==> src/rtl/fir_controller_if.sv <==
// rtl/fir_controller_if.sv - handshake and datapath-control bundle between a sample source and fir_controller
interface fir_controller_if #(
  parameter int AddrWidth = 6
) ();
  logic                 in_valid;
  logic                 ready;
  logic                 shift;
  logic                 flush;
  logic                 freeze;
  logic [AddrWidth-1:0] address;
  logic                 out_valid;

  // upstream side: offers samples, observes sequencing
  modport master (
    output in_valid,
    input  ready, shift, flush, freeze, address, out_valid
  );

  // controller side
  modport slave (
    input  in_valid,
    output ready, shift, flush, freeze, address, out_valid
  );
endinterface

==> src/rtl/fir_controller.sv <==
// rtl/fir_controller.sv - FIR MAC sequencer (IDLE/LOAD/MAC/DRAIN/DONE); optional macro FIR_BACK_TO_BACK_EN
module fir_controller #(
  parameter int FIR_size  = 64,
  parameter int AddrWidth = 6
) (
  input logic             clk,
  input logic             rst,
  fir_controller_if.slave bus
);

  typedef enum logic [2:0] {
    IDLE  = 3'd0,
    LOAD  = 3'd1,
    MAC   = 3'd2,
    DRAIN = 3'd3,
    DONE  = 3'd4
  } state_t;

  // last tap index; the MAC phase ends after this address has been issued
  localparam logic [AddrWidth-1:0] LastTap = AddrWidth'(FIR_size - 1);

  state_t               state_q;
  state_t               state_d;
  logic [AddrWidth-1:0] count_q;
  logic [AddrWidth-1:0] count_d;

  logic                 ready_o;
  logic                 shift_o;
  logic                 flush_o;
  logic                 freeze_o;
  logic [AddrWidth-1:0] address_o;
  logic                 out_valid_o;

  // state and tap counter registers; reset aborts any sequence in progress
  always_ff @(posedge clk) begin
    if (!rst) begin
      state_q <= IDLE;
      count_q <= '0;
    end else begin
      state_q <= state_d;
      count_q <= count_d;
    end
  end

  // next-state logic plus Moore output decode from state and counter only
  always_comb begin
    state_d     = state_q;
    count_d     = '0;
    ready_o     = 1'b0;
    shift_o     = 1'b0;
    flush_o     = 1'b0;
    freeze_o    = 1'b1;
    address_o   = '0;
    out_valid_o = 1'b0;

    case (state_q)
      IDLE: begin
        ready_o = 1'b1;
        if (bus.in_valid) begin
          state_d = LOAD;
        end
      end

      LOAD: begin
        // shift the new sample in and clear the product pipe and accumulator
        shift_o  = 1'b1;
        flush_o  = 1'b1;
        freeze_o = 1'b0;
        state_d  = MAC;
      end

      MAC: begin
        freeze_o  = 1'b0;
        address_o = count_q;
        if (count_q == LastTap) begin
          state_d = DRAIN;
        end else begin
          count_d = count_q + 1'b1;
        end
      end

      DRAIN: begin
        // one frozen cycle so the final product reaches the accumulator
        state_d = DONE;
      end

      DONE: begin
        out_valid_o = 1'b1;
`ifdef FIR_BACK_TO_BACK_EN
        ready_o = 1'b1;
        state_d = bus.in_valid ? LOAD : IDLE;
`else
        state_d = IDLE;
`endif
      end

      default: begin
        state_d = IDLE;
      end
    endcase
  end

  assign bus.ready     = ready_o;
  assign bus.shift     = shift_o;
  assign bus.flush     = flush_o;
  assign bus.freeze    = freeze_o;
  assign bus.address   = address_o;
  assign bus.out_valid = out_valid_o;

endmodule

==> src/flat_wrapper.sv <==
// flat-port wrapper written by rule: the top's interface ports become plain ports
module fir_controller_flat 
#(
  parameter int FIR_size  = 64,
  parameter int AddrWidth = 6
)
  (clk, rst, bus_in_valid, bus_ready, bus_shift, bus_flush, bus_freeze, bus_address, bus_out_valid);
  fir_controller_if #(.AddrWidth(AddrWidth)) bus_i ();
  input logic clk;
  input logic rst;
  input wire logic [$bits(bus_i.in_valid)-1:0] bus_in_valid;
  output wire logic [$bits(bus_i.ready)-1:0] bus_ready;
  output wire logic [$bits(bus_i.shift)-1:0] bus_shift;
  output wire logic [$bits(bus_i.flush)-1:0] bus_flush;
  output wire logic [$bits(bus_i.freeze)-1:0] bus_freeze;
  output wire logic [$bits(bus_i.address)-1:0] bus_address;
  output wire logic [$bits(bus_i.out_valid)-1:0] bus_out_valid;
  assign bus_i.in_valid = bus_in_valid;
  assign bus_ready = bus_i.ready;
  assign bus_shift = bus_i.shift;
  assign bus_flush = bus_i.flush;
  assign bus_freeze = bus_i.freeze;
  assign bus_address = bus_i.address;
  assign bus_out_valid = bus_i.out_valid;
  fir_controller #(.FIR_size(FIR_size), .AddrWidth(AddrWidth)) u_core (.clk(clk), .rst(rst), .bus(bus_i));
endmodule
==> config.mk <==
export PLATFORM = ihp-sg13g2
export DESIGN_NAME = fir_controller_flat
export DESIGN_NICKNAME = d
export VERILOG_FILES = /design/src/rtl/fir_controller_if.sv /design/src/rtl/fir_controller.sv /design/src/flat_wrapper.sv
export SDC_FILE = /design/constraint.sdc
export NUM_CORES = 1
export LEC_CHECK = 0
export ABC_AREA = 1
export BUFFER_PORTS_ARGS = -buffer_cell sg13g2_buf_2
export CAP_MARGIN = 40
export CORE_AREA = 22 22 85 88
export DETAILED_ROUTE_END_ITERATION = 8
export DIE_AREA = 0 0 107 110
export GPL_ROUTABILITY_DRIVEN = 0
export SYNTH_ARGS = -nofsm -noshare
export SYNTH_HDL_FRONTEND = slang
export SYNTH_SLANG_ARGS = --single-unit
==> constraint.sdc <==
create_clock -name clk -period 1.36 [get_ports clk]
set_input_delay 0.136 -clock clk [delete_from_list [all_inputs] [get_ports clk]]
set_output_delay 0.136 -clock clk [all_outputs]
set_load 0.01 [all_outputs]
==> impl_metrics.env, run 1 <==
export IMPL_relSlewSlack_pct=90.8
export IMPL_irDropWorstVdd_v=0.00179
export IMPL_drt_total_wl_um=1450
export IMPL_portBuffers=13
export IMPL_p_leak_nw=189
export IMPL_wl_per_cell_um=18.4
export IMPL_drtIter0Drc=9
export IMPL_setup_violations=0
export IMPL_core_mm2=0.00404
export IMPL_post_route_drc_count=0
export IMPL_layout_min_cycle_time_ps=936
export IMPL_synth_area_leaders="dfrbpq_1 53%, nor2_1 9.5%, nor2b_1 6.5%"
export IMPL_cp_arrival_ps=800
export IMPL_wl_metal3_um=454
export IMPL_io_pins=14
export IMPL_grt_ovfl_total=0
export IMPL_wl_metal4_um=9
export IMPL_start_util_pct=20.7
export IMPL_fin_crit_sh_pct=68.8
export IMPL_final_antenna_net_count=0
export IMPL_fp_dieW_um=107
export IMPL_cts_sinks=9
export IMPL_hold_ws_ps=170
export IMPL_status="finished clean"
export IMPL_maxCapViolCount=0
export IMPL_finalClockSkew_ps=1.68
export IMPL_cp_max_fo=7
export IMPL_timing_setup_tns_ps=0
export IMPL_die_y_um=110
export IMPL_startpoint_type="flip-flop"
export IMPL_cts_made_buffers=3
export IMPL_cts_setup_buffers=0
export IMPL_grtUsageTotal_pct=1.97
export IMPL_drv_slew=0
export IMPL_syn_area_um2=838
export IMPL_rsz0062_at_grt="no"
export IMPL_synth_cell_types=18
export IMPL_ys_ff_latch=9
export IMPL_power_mw=0.568
export IMPL_yosys_warnings=1
export IMPL_clock_fmax_mhz=1070
export IMPL_antenna_found_initial=0
export IMPL_n_antenna_cell=0
export IMPL_crit_required_ps=1220
export IMPL_dp_hpwl_um=1220
export IMPL_fin_nets=83
export IMPL_clkSlewWorstSetupHoldPaths_ps=60
export IMPL_hold_buffers=0
export IMPL_vias_per_cell=4.46
export IMPL_end_kind="primary output"
export IMPL_synth_top_area_share_pct=52.6
export IMPL_grt_pass1_wl_um=2330
export IMPL_post_synth_top_area_cell="dfrbpq_1"
export IMPL_post_cts_resized=0
export IMPL_area_growth_syn_to_layout_pct=24.0
export IMPL_path_class="flip-flop to primary output"
export IMPL_row_count=17
export IMPL_die_area_mm2=0.0118
export IMPL_worst_slew_pin_slew_ps=230
export IMPL_grt_pass1_vias=381
export IMPL_ys_seq_area_share_pct=52.6
export IMPL_drive_above_1_share_pct=27.8
export IMPL_via_count=352
export IMPL_cts_root_buffer="buf_2"
export IMPL_insertion_delay_ps=160
export IMPL_power_density_mw_per_mm2=546
export IMPL_first_pass_iters=3
export IMPL_hold_violations=0
export IMPL_n_tap_cell=0
export IMPL_metal2Wirelength_um=988
export IMPL_synth_area_per_cell_um2=15.2
export IMPL_ctsLongestPathBuffers=2
export IMPL_grt_max_degree=8
export IMPL_synth_flop_cell="dfrbpq_1"
export IMPL_drv_fanout=0
export IMPL_cts_tree="built"
export IMPL_synthCells=55
export IMPL_ctsHtreeMaxLevel=1
export IMPL_hp_class="primary input to flip-flop"
==> metal layers <==
metal / share of wire, % / GRT usage (%) / vias up
Metal4: 0.62 / 0 / 0
Metal5: 0 / 0 / -
Metal3: 31 / 2.20 / 2
Metal2: 68 / 6.13 / 133
Metal1: - / - / 217
==> metrics by stage <==
step                      utilization, %  setup slack, ps  std cells  instance area (um2)
after floorplan                        -              588         63                  896
after global placement              24.9              496         75                 1010
after detailed placement            24.9              443         75                 1010
after CTS                           25.7              423         79                 1040
after global routing                25.7              323         79                 1040
final                               25.7              424         79                 1040
==> layout make-up <==
cell class / instances / area (um2)
Clock buffer: 3 / 27.2
Clock inverter: 1 / 5.44
Fill cell: 288 / 3000
Inverter: 8 / 50.8
Multi-Input combinational cell: 36 / 332
Sequential cell: 9 / 441
Tie cell: 9 / 65.3
Timing Repair Buffer: 13 / 118
==> where the power goes <==
group / total (mW) / internal, mW / switching (mW)
Combinational: 0.0785 / 0.0330 / 0.0454
Clock: 0.103 / 0.0460 / 0.0567
Sequential: 0.387 / 0.375 / 0.0120
==> kinds of logic (layout without fill, tap and decap cells) <==
family,after synthesis,after routing,synth area share [%]
and+or+nand+nor,31,31,32.3
DFF,9,9,52.6
xor gates and xnor gates,3,3,5.19
AOI/OAI and AO/OA,2,2,2.16
other,1,9,0.866
buffers and inverters,9,25,6.93
==> worst paths after layout <==
path	cells past startpoint	slack (ps)	end	from
setup / recovery	5	420	bus_freeze	u_core.state_q[0]
hold / removal	3	170	u_core.state_q[2]	rst
setup reg to reg	5	440	u_core.count_q[1]	u_core.state_q[0]
hold reg to reg	1	310	u_core.count_q[0]	u_core.count_q[0]
==> critical path: stages, from the launching register on <==
cell and delay (ps):
dfrbpq_1 250, nor2_2 60, nand2_2 70, inv_2 50, nor2_1 100, buf_2 120
==> registers in the layout (all words and copies together), names as in the netlist <==
signal	cells
u_core.count_q	6
u_core.state_q	3
==> Yosys cell counts (2+ instances only) <==
| cell type | count |
|---|---|
| nor3_1 | 3 |
| inv_1 | 6 |
| xnor2_1 | 3 |
| nand3_1 | 4 |
| nor2_1 | 11 |
| dfrbpq_1 | 9 |
| nand2_1 | 2 |
| nor2b_1 | 6 |
| nand2_2 | 2 |
==> cell usage in the layout, fill, tap and decap left out, drive strengths merged, types with 3 or more instances in the layout <==
cell type / instances
buf: 16
dfrbpq: 9
inv: 9
nand2: 4
nand3: 4
nor2: 12
nor2b: 6
nor3: 4
tiehi: 9
xnor2: 3
No activity file was read; power rests on OpenSTA's default activity.
==> run 2, diff against run 1 <==
Clock period 1.36 ns to 0.82 ns, I/O delays scaled along.
==> run 2 against run 1 <==
Effect of this change: combinational power grew to 2.8 times the previous value; flip-flop and latch count did not move; clock skew up 2.6 ps; largest power group unchanged; critical path depth rose by 1; the run now ends with negative setup slack unresolved; critical endpoint is now u_core.count_q[1]; cell area rose by 21%; clock power rose by 76%; global-route usage grew 0.54 points; clock-buffer cell count unchanged; register-to-register slack got worse by 490 ps; utilization rose by 5.5 points; sequential power increased by 66%.
==> impl_metrics.env, run 2 (synthesis gave the netlist of run 1 again) <==
export IMPL_first_pass_iters=4
export IMPL_ctsHtreeMaxLevel=1
export IMPL_wl_per_cell_um=20.7
export IMPL_worst_slew_pin_slew_ps=103
export IMPL_hp_class="primary input to flip-flop"
export IMPL_rrSetupSlack_ps=-50
export IMPL_io_pins=14
export IMPL_die_y_um=110
export IMPL_cts_made_buffers=3
export IMPL_final_antenna_net_count=0
export IMPL_fin_area_mm2=0.00126
export IMPL_layout_commonest_cell="buf_2"
export IMPL_min_path_cells=3
export IMPL_ctsLongestPathBuffers=2
export IMPL_fp_dieW_um=107
export IMPL_n_antenna_cell=0
export IMPL_grt_pass1_wl_um=3050
export IMPL_via_count=465
export IMPL_drv_fanout=0
export IMPL_fin_ws_ps=-53.6
export IMPL_setup_violations=13
export IMPL_fin_nets=98
export IMPL_rsz0062_at_grt="yes"
export IMPL_path_class="flip-flop to flip-flop"
export IMPL_cts_tree="built"
export IMPL_start_util_pct=20.7
export IMPL_metal2Wirelength_um=1240
export IMPL_clkSlewWorstSetupHoldPaths_ps=60
export IMPL_worstRegToRegCells=6
export IMPL_grt_ovfl_total=0
export IMPL_n_tap_cell=0
export IMPL_vias_per_cell=4.95
export IMPL_end_kind="flip-flop"
export IMPL_cp_max_fo=6
export IMPL_placed_area_mm2=0.00104
export IMPL_violations="negative setup slack"
export IMPL_cts_sinks=9
export IMPL_clock_fmax_mhz=1140
export IMPL_irDropWorstVdd_v=0.00272
export IMPL_grt_max_degree=7
export IMPL_largest_register="u_core.count_q"
export IMPL_final_cell_mix="19 x buf_2, 10 x nor2_2, 9 x buf_1, 9 x tiehi, 6 x dfrbpq_1"
export IMPL_crit_required_ps=870
export IMPL_grtUsageTotal_pct=2.51
export IMPL_power_mw=1.04
export IMPL_drt_total_wl_um=1950
export IMPL_layout_min_cycle_time_ps=874
export IMPL_hold_violations=0
export IMPL_cts_root_buffer="buf_2"
export IMPL_hp_start="rst"
export IMPL_dp_hpwl_um=1340
export IMPL_startpoint="u_core.count_q[0]"
export IMPL_core_mm2=0.00404
export IMPL_drtIter0Drc=34
export IMPL_antenna_found_initial=0
export IMPL_portBuffers=13
export IMPL_relSlewSlack_pct=95.9
export IMPL_crit_reg2reg_launch="u_core.count_q[0]"
export IMPL_drive_above_1_share_pct=48.9
export IMPL_min_to="u_core.state_q[2]"
export IMPL_insertion_delay_ps=160
export IMPL_largestRegisters="u_core.count_q x6, u_core.state_q x3"
export IMPL_final_util_pct=31.2
export IMPL_drv_slew=0
export IMPL_row_count=17
export IMPL_area_growth_syn_to_layout_pct=50.4
export IMPL_hold_buffers=0
export IMPL_cp_arrival_ps=930
export IMPL_wl_metal4_um=102
export IMPL_reg2reg_to="u_core.count_q[1]"
export IMPL_largest_reg_flops=6
export IMPL_power_density_mw_per_mm2=827
export IMPL_pre_cts_slack_ps=-23.4
export IMPL_p_leak_nw=179
export IMPL_fin_crit_sh_pct=107
export IMPL_die_area_mm2=0.0118
export IMPL_maxCapViolCount=0
export IMPL_status="complete, but fails checks"
export IMPL_grt_pass1_vias=479
export IMPL_wl_metal3_um=605
export IMPL_startpoint_type="flip-flop"
export IMPL_finalClockSkew_ps=4.25
export IMPL_post_route_drc_count=0
-- run 2: routing by layer --
layer	GRT usage, %	vias up	part of all wire [%]
Metal1	-	245	-
Metal2	7.43	200	64
Metal3	3.09	20	31
Metal4	0	0	5.2
Metal5	0	-	0
-- run 2: stage by stage --
stage | instances | hold WS, ps | TNS [ps]
2_1_floorplan | 63 | 190 | 0
3_3_place_gp | 80 | 280 | 0
3_5_place_dp | 80 | 280 | -23.4
4_1_cts | 90 | 102 | -81.2
5_1_grt | 94 | 126 | -1570
6_report | 94 | 111 | -387
-- run 2: worst max-delay path, cell delays in order, from the launching register on --
cell	delay, ps
dfrbpq_1	210
nand2_2	90
nor3_2	100
nand3_1	140
nand3_1	70
buf_4	120
nor2_2	40
-- run 2: how the worst max path moves through the flow --
stage                                    to  slack [ps]  cells after the start
final                     u_core.count_q[1]         -50                      6
after global routing      u_core.count_q[1]        -140                      7
after CTS                    bus_address[1]         -30                      5
after detailed placement  u_core.count_q[1]         -20                      5
after global placement    u_core.count_q[1]          60                      5
after floorplan           u_core.count_q[0]          50                      5
-- run 2: final cells by class --
cell class	count	area, um2
Sequential cell	9	446
Clock buffer	3	27.2
Clock inverter	1	5.44
Tie cell	9	65.3
Inverter	8	58.1
Timing Repair Buffer	28	272
Fill cell	275	2780
Multi-Input combinational cell	36	386
-- run 2: repair_timing --
action	in CTS	in global routing
setup buffers	6	5
endpoints found under the hold margin	0	0
pin swaps	4	6
endpoints found under the setup margin	16	19
resized for setup	19	9
-- run 2: power by group --
part | switching (mW) | total, mW | internal, mW
Clock | 0.104 | 0.181 | 0.0766
Sequential | 0.0162 | 0.641 | 0.625
Combinational | 0.113 | 0.220 | 0.107
Total | 0.234 | 1.04 | 0.809
==> run 3, diff against run 2 <==
==> constraint.sdc (replaced) <==
create_clock -name clk -period 0.82 [get_ports clk]
set_input_delay 0.123 -clock clk [delete_from_list [all_inputs] [get_ports clk]]
set_output_delay 0.123 -clock clk [all_outputs]
set_load 0.01 [all_outputs]
==> run 3 against run 2 <==
Effect of this change: the run still ends with negative setup slack unresolved; global-route usage shrank 0.45 points; non-clock buffer count fell by 4; utilization decreased by 1.6 points; sequential share of layout area is 1.9 points higher; combinational power shrank 8%; cell area is 5.2% lower; clock-buffer cell count is the same; via count is 12% lower; critical path depth fell by 1; wire length shrank 17%; maximum frequency grew 3.3%; critical endpoint is now bus_freeze.
==> impl_metrics.env, run 3 (synthesis gave the netlist of run 1 again) <==
export IMPL_crit_required_ps=700
export IMPL_first_pass_iters=4
export IMPL_ctsHtreeMaxLevel=1
export IMPL_layout_commonest_cell="buf_2"
export IMPL_die_area_mm2=0.0118
export IMPL_rrSetupSlack_ps=-10
export IMPL_worst_slew_pin_slew_ps=116
export IMPL_setup_violations=10
export IMPL_portBuffers=13
export IMPL_via_count=407
export IMPL_cts_root_buffer="buf_2"
export IMPL_start_util_pct=20.7
export IMPL_vias_per_cell=4.52
export IMPL_cp_max_fo=5
export IMPL_dp_cells=81
export IMPL_hold_violations=0
export IMPL_clock_fmax_mhz=1180
export IMPL_crit_end="bus_freeze"
export IMPL_fin_nets=94
export IMPL_grt_ovfl_total=0
export IMPL_antenna_found_initial=0
export IMPL_finalClockSkew_ps=4.23
export IMPL_grtUsageTotal_pct=2.06
export IMPL_fp_dieW_um=107
export IMPL_final_cells=90
export IMPL_maxCapViolCount=0
export IMPL_dp_hpwl_um=1210
export IMPL_drtIter0Drc=21
export IMPL_post_route_drc_count=0
export IMPL_die_y_um=110
export IMPL_drt_total_wl_um=1620
export IMPL_final_cell_mix="17 x buf_2, 9 x tiehi, 8 x nor2_1, 7 x buf_1, 6 x dfrbpq_1"
export IMPL_power_density_mw_per_mm2=841
export IMPL_fillers=285
export IMPL_cts_made_buffers=3
export IMPL_cts_sinks=9
export IMPL_hold_buffers=0
export IMPL_grt_pass1_wl_um=2430
export IMPL_insertion_delay_ps=150
export IMPL_wl_per_cell_um=18.0
export IMPL_core_mm2=0.00404
export IMPL_grt_max_degree=7
export IMPL_drv_fanout=0
export IMPL_n_antenna_cell=0
export IMPL_pre_cts_slack_ps=42.1
export IMPL_drv_slew=0
export IMPL_ctsLongestPathBuffers=2
export IMPL_end_kind="primary output"
export IMPL_grt_pass1_vias=389
export IMPL_n_tap_cell=0
export IMPL_layout_min_cycle_time_ps=846
export IMPL_cp_arrival_ps=720
export IMPL_largestRegisters="u_core.count_q x6, u_core.state_q x3"
export IMPL_irDropWorstVdd_v=0.00315
export IMPL_cts_tree="built"
export IMPL_violations="negative setup slack"
export IMPL_largest_register="u_core.count_q"
export IMPL_io_pins=14
export IMPL_clkSlewWorstSetupHoldPaths_ps=50
export IMPL_rsz0062_at_grt="yes"
export IMPL_crit_reg2reg_launch="u_core.count_q[0]"
export IMPL_startpoint="u_core.state_q[0]"
export IMPL_worstRegToRegCells=6
export IMPL_p_leak_nw=181
export IMPL_area_growth_syn_to_layout_pct=42.6
export IMPL_status="complete, but fails checks"
export IMPL_largest_reg_flops=6
export IMPL_hp_class="primary input to flip-flop"
export IMPL_fin_ws_ps=-25.9
export IMPL_startpoint_type="flip-flop"
export IMPL_final_antenna_net_count=0
export IMPL_relSlewSlack_pct=95.4
export IMPL_drive_above_1_share_pct=41.1
export IMPL_reg2reg_to="u_core.count_q[4]"
export IMPL_fin_crit_sh_pct=103
export IMPL_path_class="flip-flop to primary output"
export IMPL_row_count=17
-- run 3: changes by cell type in the layout (fill, tap and decap cells not counted), sizes merged --
| cell | previous run | this run |
|---|---|---|
| buf | 31 | 27 |
-- run 3: layout make-up --
| type | count | area [um2] | share of cell area [%] |
|---|---|---|---|
| timing repair buffer | 24 | 240 | 20.0 |
| clock buffer | 3 | 27.2 | 2.28 |
| tie | 9 | 65.3 | 5.46 |
| clock inverter | 1 | 5.44 | 0.455 |
| multi-input combinational | 36 | 357 | 29.9 |
| sequential | 9 | 446 | 37.3 |
| inverter | 8 | 54.4 | 4.55 |
-- run 3: per-stage QoR --
step	util (%)	hold WS [ps]	TNS, ps	cell area [um2]	power [mW]
3_3_place_gp	26.0	293	0	1050	0.789
3_5_place_dp	26.0	293	0	1050	0.791
6_report	29.6	171	-123	1200	1.01
4_1_cts	28.2	151	-252	1140	0.991
2_1_floorplan	-	231	0	896	0.727
5_1_grt	29.6	179	-985	1200	1.05
-- run 3: critical path, cell delays in order, from the launching register on --
cell      delay, ps
dfrbpq_2        200
buf_2           100
nand3_1         110
inv_2            50
nor2_2           30
buf_2            80
-- run 3: worst min-delay path by stage --
stage | from | to | slack, ps | cells after the start
after floorplan | rst | u_core.state_q[2] | 230 | 2
after global placement | u_core.count_q[5] | u_core.count_q[5] | 290 | 2
after detailed placement | u_core.count_q[5] | u_core.count_q[5] | 290 | 2
after CTS | rst | u_core.state_q[2] | 150 | 3
after global routing | rst | u_core.state_q[1] | 180 | 3
final | rst | u_core.state_q[2] | 170 | 3
-- run 3: layer usage --
layer | vias to the layer above | global-route usage [%] | wire (um)
Metal4 | 0 | 0 | 31
Metal2 | 166 | 5.96 | 1080
Metal1 | 235 | - | -
Metal3 | 6 | 2.64 | 510
Metal5 | - | 0 | 0
-- run 3: where the power goes --
group / total, mW / internal [mW] / switching [mW]
clock network: 0.163 / 0.0761 / 0.0870
registers: 0.640 / 0.626 / 0.0139
logic: 0.202 / 0.101 / 0.101
total: 1.01 / 0.803 / 0.202
-- run 3: repair_timing --
action / CTS / global route
resized for setup: 11 / 6
setup buffers: 3 / 2
pin swaps: 1 / 2
setup endpoints to repair: 11 / 19
